--- src/rtl/xor_parity_acc.sv ---
// rtl/xor_parity_acc.sv - serial parity and ones-count accumulator over fixed-length frames
//
// Folds FRAME_LEN accepted bits into one parity bit and a ones count, then
// holds the result on a valid/ready port until it is taken.
//
// Optional feature macro: XOR_PAR_ODD_EN
//   defined   -> out_parity is odd parity (inverted XOR of the frame bits)
//   undefined -> out_parity is even parity (plain XOR of the frame bits)
//
// Ports:
//   clk        in   rising-edge clock
//   rst_n      in   asynchronous active-low reset
//   clr        in   synchronous clear of partial frame and pending result
//   in_valid   in   in_bit is valid this cycle
//   in_bit     in   serial data bit
//   in_ready   out  a bit is accepted this cycle if in_valid is high
//   out_valid  out  frame result is valid
//   out_ready  in   downstream takes the result
//   out_parity out  frame parity (registered)
//   out_ones   out  number of ones in the frame (registered)
//   bit_cnt    out  bits accepted in the current frame

module xor_parity_acc #(
    parameter int FRAME_LEN = 8,
    localparam int CNT_W = $clog2(FRAME_LEN + 1)
) (
    input  logic             clk,
    input  logic             rst_n,
    input  logic             clr,
    input  logic             in_valid,
    input  logic             in_bit,
    output logic             in_ready,
    output logic             out_valid,
    input  logic             out_ready,
    output logic             out_parity,
    output logic [CNT_W-1:0] out_ones,
    output logic [CNT_W-1:0] bit_cnt
);

    localparam logic [1:0] S_IDLE = 2'd0;
    localparam logic [1:0] S_ACC  = 2'd1;
    localparam logic [1:0] S_DONE = 2'd2;

    localparam logic [CNT_W-1:0] LAST_CNT = CNT_W'(FRAME_LEN - 1);

`ifdef XOR_PAR_ODD_EN
    localparam logic PAR_INV = 1'b1;
`else
    localparam logic PAR_INV = 1'b0;
`endif

    logic [1:0]       state_q, state_d;
    logic             acc_q, acc_d;
    logic [CNT_W-1:0] ones_q, ones_d;
    logic [CNT_W-1:0] cnt_q, cnt_d;
    logic             par_q, par_d;
    logic [CNT_W-1:0] oones_q, oones_d;

    logic             accept;
    logic             acc_nxt;
    logic [CNT_W-1:0] ones_nxt;

    // Handshake flags come from the state register alone, so neither
    // in_valid nor out_ready can reach them combinationally.
    assign in_ready  = (state_q != S_DONE);
    assign out_valid = (state_q == S_DONE);

    assign accept   = in_valid && in_ready;
    assign acc_nxt  = acc_q ^ in_bit;
    assign ones_nxt = ones_q + CNT_W'(in_bit);

    always_comb begin
        state_d = state_q;
        acc_d   = acc_q;
        ones_d  = ones_q;
        cnt_d   = cnt_q;
        par_d   = par_q;
        oones_d = oones_q;

        if (clr) begin
            state_d = S_IDLE;
            acc_d   = 1'b0;
            ones_d  = '0;
            cnt_d   = '0;
            par_d   = 1'b0;
            oones_d = '0;
        end else begin
            case (state_q)
                S_IDLE, S_ACC: begin
                    if (accept) begin
                        acc_d  = acc_nxt;
                        ones_d = ones_nxt;
                        cnt_d  = cnt_q + CNT_W'(1);
                        if (cnt_q == LAST_CNT) begin
                            // Result registers load on the same edge that
                            // accepts the final bit of the frame.
                            state_d = S_DONE;
                            par_d   = acc_nxt ^ PAR_INV;
                            oones_d = ones_nxt;
                        end else begin
                            state_d = S_ACC;
                        end
                    end
                end
                S_DONE: begin
                    if (out_ready) begin
                        state_d = S_IDLE;
                        acc_d   = 1'b0;
                        ones_d  = '0;
                        cnt_d   = '0;
                    end
                end
                default: begin
                    state_d = S_IDLE;
                    acc_d   = 1'b0;
                    ones_d  = '0;
                    cnt_d   = '0;
                end
            endcase
        end
    end

    always_ff @(posedge clk or negedge rst_n) begin
        if (!rst_n) begin
            state_q <= S_IDLE;
            acc_q   <= 1'b0;
            ones_q  <= '0;
            cnt_q   <= '0;
            par_q   <= 1'b0;
            oones_q <= '0;
        end else begin
            state_q <= state_d;
            acc_q   <= acc_d;
            ones_q  <= ones_d;
            cnt_q   <= cnt_d;
            par_q   <= par_d;
            oones_q <= oones_d;
        end
    end

    assign out_parity = par_q;
    assign out_ones   = oones_q;
    assign bit_cnt    = cnt_q;

endmodule

--- config.mk ---
export PLATFORM = ihp-sg13g2
export DESIGN_NAME = xor_parity_acc
export DESIGN_NICKNAME = d
export VERILOG_FILES = /design/src/rtl/xor_parity_acc.sv
export SDC_FILE = /design/constraint.sdc
export NUM_CORES = 1
export LEC_CHECK = 0
export BUFFER_PORTS_ARGS = -buffer_cell sg13g2_buf_2
export CORE_MARGIN = 24
export CORE_UTILIZATION = 35
export DETAILED_ROUTE_END_ITERATION = 8
export PLACE_DENSITY_LB_ADDON = 0.1
export REMOVE_ABC_BUFFERS = 1
export SYNTH_ARGS = -nofsm -noshare
export SYNTH_HDL_FRONTEND = slang
export SYNTH_SLANG_ARGS = --single-unit
--- constraint.sdc ---
create_clock -name clk -period 1.1 [get_ports clk]
set_input_delay 0.055 -clock clk [delete_from_list [all_inputs] [get_ports clk]]
set_output_delay 0.055 -clock clk [all_outputs]
set_load 0.02 [all_outputs]
# Yosys cells after proc, flatten, opt, wreduce, memory -nomap -nowiden
# Index checks and enable logic that the tools add are counted.
# totals
reg_bits	16
output_inout_bits	11
elab_cells	47
# classes
add_sub_neg	2
n_eq_ne	6
muxes	24
n_bitwise	1
n_reduce_logical	8
# ops
op	n
4-bit two-way mux	9
4-bit case mux with 2 select lines	2
2-bit two-way mux	4
1-bit two-way mux	7
2-bit nonzero test	3
4-bit by 1-bit adder with 4-bit output	1
4-bit by 1-bit adder with 4-bit output (second input constant)	1
4-bit by 3-bit equality test with 1-bit output (second input constant)	1
2-bit case mux with 2 select lines	1
3-bit by 2-bit inequality test with 1-bit output (second input constant)	1
3-bit inequality test (second input constant)	1
3-bit AND reduction	1
2-bit by 1-bit equality test with 1-bit output (second input constant)	1
2-bit equality test (second input constant)	1
2-bit zero test	1
2-bit inequality test (second input constant)	1
1-bit case mux with 2 select lines	1
2-bit AND reduction	1
2-bit OR reduction	1
1-bit logical AND	1
1-bit bitwise XOR	1

# Longest topological paths before layout
# logic_depth
depth_word	5
ltp_mapped	5
mapped_depth_nobuf	5

# Least setup slack after synthesis
# Ideal clock, no wire load.
# synth_timing
kind	register to register
startpoint	reg state_q[1]
endpoint	reg cnt_q[2], in the netlist bit_cnt[2]
setup_time_ns	0.117
t_arrival_ns	0.953
t_required_ns	0.983
slack_ns	0.029
path_stages_with_launch	6
path_buffers	0
synth_period_minus_slack_ns	1.071
cell_sequence	dfrbpq_1 nand2b_1 inv_1 nand2b_1 a21oi_1 a21o_1
# synth_between
elab_chain_cells	4
elab_cells_between_ends	11
classes_between	eq/ne: 5; mux: 2; reduce/logical: 4
# synth_rtl
item	line_no	source
start, declared	52	logic [1:0] state_q, state_d;
start signal, assigned	132	state_q <= state_d;
2-bit inequality test	65	assign in_ready = (state_q != S_DONE);
net in_ready	32	output logic in_ready,
1-bit logical AND	68	assign accept = in_valid && in_ready;
3-bit inequality test (no source line)	--	
2-bit AND reduction (no source line)	--	
end signal, assigned	135	cnt_q <= cnt_d;
end, declared	55	logic [CNT_W-1:0] cnt_q, cnt_d;
# The timed path passes the listed nets, and every way through them passes these cells.
# A chain may end at the register's enable or synchronous reset.

# Final worst setup path
# layout_timing
startpoint	reg cnt_q[0], in the netlist bit_cnt[0]
endpoint	reg oones_q[3], in the netlist out_ones[3]
# layout_between
elab_chain_cells	3
# layout_rtl
item	line_no	source
4-bit by 3-bit equality test with 1-bit output	94	if (cnt_q == LAST_CNT) begin
2-bit nonzero test (no source line)	--	
3-bit AND reduction (no source line)	--	
end signal, assigned	137	oones_q <= oones_d;
end, declared	57	logic [CNT_W-1:0] oones_q, oones_d;
# Every way passes these cells.

==> metrics <==
status complete, no violations; starting DRC count in detailed routing 58; Leak 143 nW; slowest CP cell dfrbpq_1; Max VDD drop 2.94 mV; vias in the first global route 788; # nets final 126; wire per inst 25.8 µm; wl on Metal2 1540 µm; hold crit path type in -> reg; ratio of cells with drive above 1 in the final layout 22.9%; Root Buffer buf_2; placed cell areas 1690 µm²; Final Hold Fails 0; synth unique cells 25; largest family of logic cells by synthesized area simple AND/OR/NAND/NOR gates; detailed placement HPWL 2310 µm; # Taps 0; CTS tree done; TNS Setup 0 ns; initial antenna violation count 0; Cell Pwr Density 632 nW/µm²; vias 712; Total Wirelength 3040 µm; chip height 114 µm; most frequent cells in the layout 21 x buf_2, 15 x dfrbpq_1, 9 x nor2_1, 8 x a21o_1; total core area 3980 µm²; crit path DAT 1.06 ns; GRT Total Usage 3.74%; DRT Pass-1 Iters 4; #FFs+latches synth 16; Metal3 wire length 1470 µm; clock skew 0.00760 ns; Max-Cap Viols 0; final design utilization 44.5%; headroom to the max-slew limit 93.2%; synthesis-to-layout area growth 16.5%; register area share after synthesis 51.6%; commonest non-fill, non-tap cell in the layout buf_2; routability cong. 0.466; Placement Setup Slack 0.0149 ns; starting density of the core 38.2%; Syn Inst Count 91; worst path cell trace nand3_1, nor4_2, buf_8, nor2_1, a21o_1; layout filler cell count 254; Max Fclk 1020 MHz; compound-cell area share of the yosys netlist 15.3%; setup ws final 0.119 ns; Clock Latency Late Sink 0.19 ns; H-tree depth 2; period utilization 89.2%; I/O pin cnt 17; DR vias/cell 6.03; Simple-Gate Fraction of Synth Area 23.6%; CP required 1.18 ns; CTS Sinks 16; WP buf/inv 1; CP Max Fanout 7; # port buffers 16; Die W 114 µm; crit path capture type flip-flop; Top delay family on crit path simple AND/OR/NAND/NOR gates; CTS Buf Count 5; # diodes 0; largest net degree at the start of global routing 8; cell area after synthesis 1520 µm²; Slew Viols, Final 0; DRT antenna net count 0; remaining design rule violation count 0; RSZ-0062 raised after global routing false; Worst path max stage delay 0.23 ns; mux cell area share after synthesis 1.19%; setup violators final 0; gr ovfl total 0; nature of the critical path startpoint flip-flop; worst slew pin tran 0.170 ns; type of the worst setup path reg -> reg; Worst-path clk slew 0.06 ns; Die ar. 13000 µm²; row count 16; XOR/XNOR Fraction of Synth Area 4.77%; Final Instance Area 1770 µm²; WL Metal4 41 µm; Final min period 0.981 ns; Syn Area/Cell 16.7 µm²; max-fanout violation count 0; synth warn 1; Max Root-Sink Buffers 2; first-pass GRT wire length 5030 µm
==> through the flow <==
step / hold slack (ns) / power, W / cells
floorplan: 0.108 / 0.000866 / 89
global placement: 0.241 / 0.000906 / 112
detailed placement: 0.231 / 0.000907 / 112
CTS: 0.0499 / 0.00112 / 117
global route: 0.0411 / 0.00116 / 118
finish: 0.0482 / 0.00112 / 118
==> sequential cells by signal (all words and copies together), names as in the netlist <==
| name | cells |
|---|---|
| ones_q | 4 |
| out_ones | 4 |
| bit_cnt | 4 |
| state_q | 2 |
| acc_q | 1 |
| out_parity | 1 |
==> kinds of logic after synthesis <==
group                  after synthesis
AO/OA/AOI/OAI                       22
buffers and inverters                8
flip-flops                          16
multiplexers                         1
XOR/XNOR                             5
AND/OR/NAND/NOR                     39
==> synth_stat cells <==
library cell / n / area share (%)
nand2_1: 7 / 3.3
nand2b_2: 1 / 0.95
a21o_1: 8 / 6.7
nand3_1: 5 / 3.0
nor4_2: 1 / 1.4
nor2_1: 9 / 4.3
buf_4: 1 / 0.95
nor2_2: 1 / 0.72
xnor2_1: 3 / 2.9
nor3_1: 2 / 1.2
a21oi_1: 6 / 3.6
buf_1: 1 / 0.48
dfrbpq_1: 16 / 52
a22oi_1: 2 / 1.4
and3_1: 1 / 0.84
nor4_1: 2 / 1.4
o21ai_1: 6 / 3.6
inv_1: 6 / 2.1
and2_1: 3 / 1.8
mux2_1: 1 / 1.2
or2_1: 2 / 1.2
nand3b_1: 1 / 0.84
nand2b_1: 2 / 1.2
nand4_1: 2 / 1.4
xor2_1: 2 / 1.9
==> path summary, 6_finish.rpt <==
| check | endpoint | slack [ns] | cells after the start | from |
|---|---|---|---|---|
| setup / recovery | out_ones[3] | 0.12 | 5 | bit_cnt[0] |
| hold / removal | bit_cnt[1] | 0.05 | 2 | clr |
| max in group asynchronous | ones_q[0] | 0.77 | 2 | rst_n |
| setup reg to reg | out_ones[3] | 0.12 | 5 | bit_cnt[0] |
| hold reg to reg | out_ones[0] | 0.31 | 2 | out_ones[0] |
| min in group asynchronous | bit_cnt[0] | 0.09 | 1 | rst_n |
==> power breakdown <==
| part | internal (W) | switching [W] |
|---|---|---|
| logic | 0.0000323 | 0.0000469 |
| registers | 0.000805 | 0.0000113 |
| clock network | 0.0000900 | 0.000134 |
==> cell type report <==
cell class / count / area, µm² / area share [%]
sequential: 16 / 786 / 44.4
inverter: 6 / 32.7 / 1.84
clock buffer: 5 / 45.4 / 2.56
multi-input combinational: 67 / 688 / 38.8
timing repair buffer: 24 / 220 / 12.4
==> metal layers <==
| layer | global-route usage [%] | up-vias | share of wire (%) |
|---|---|---|---|
| Metal2 | 8.95 | 319 | 50 |
| Metal1 | - | 383 | - |
| Metal4 | 0 | 0 | 1.3 |
| Metal5 | 0 | - | 0 |
| Metal3 | 6.32 | 10 | 48 |
==> what timing repair did <==
action	in CTS	in global routing
resized for setup	1	1
pin swaps	0	2
hold buffers	0	0
setup buffers	0	1
endpoints found under the hold margin	0	0
gates cloned	0	0
endpoints found under the setup margin	2	11
Power figures use the tool's default switching activity.
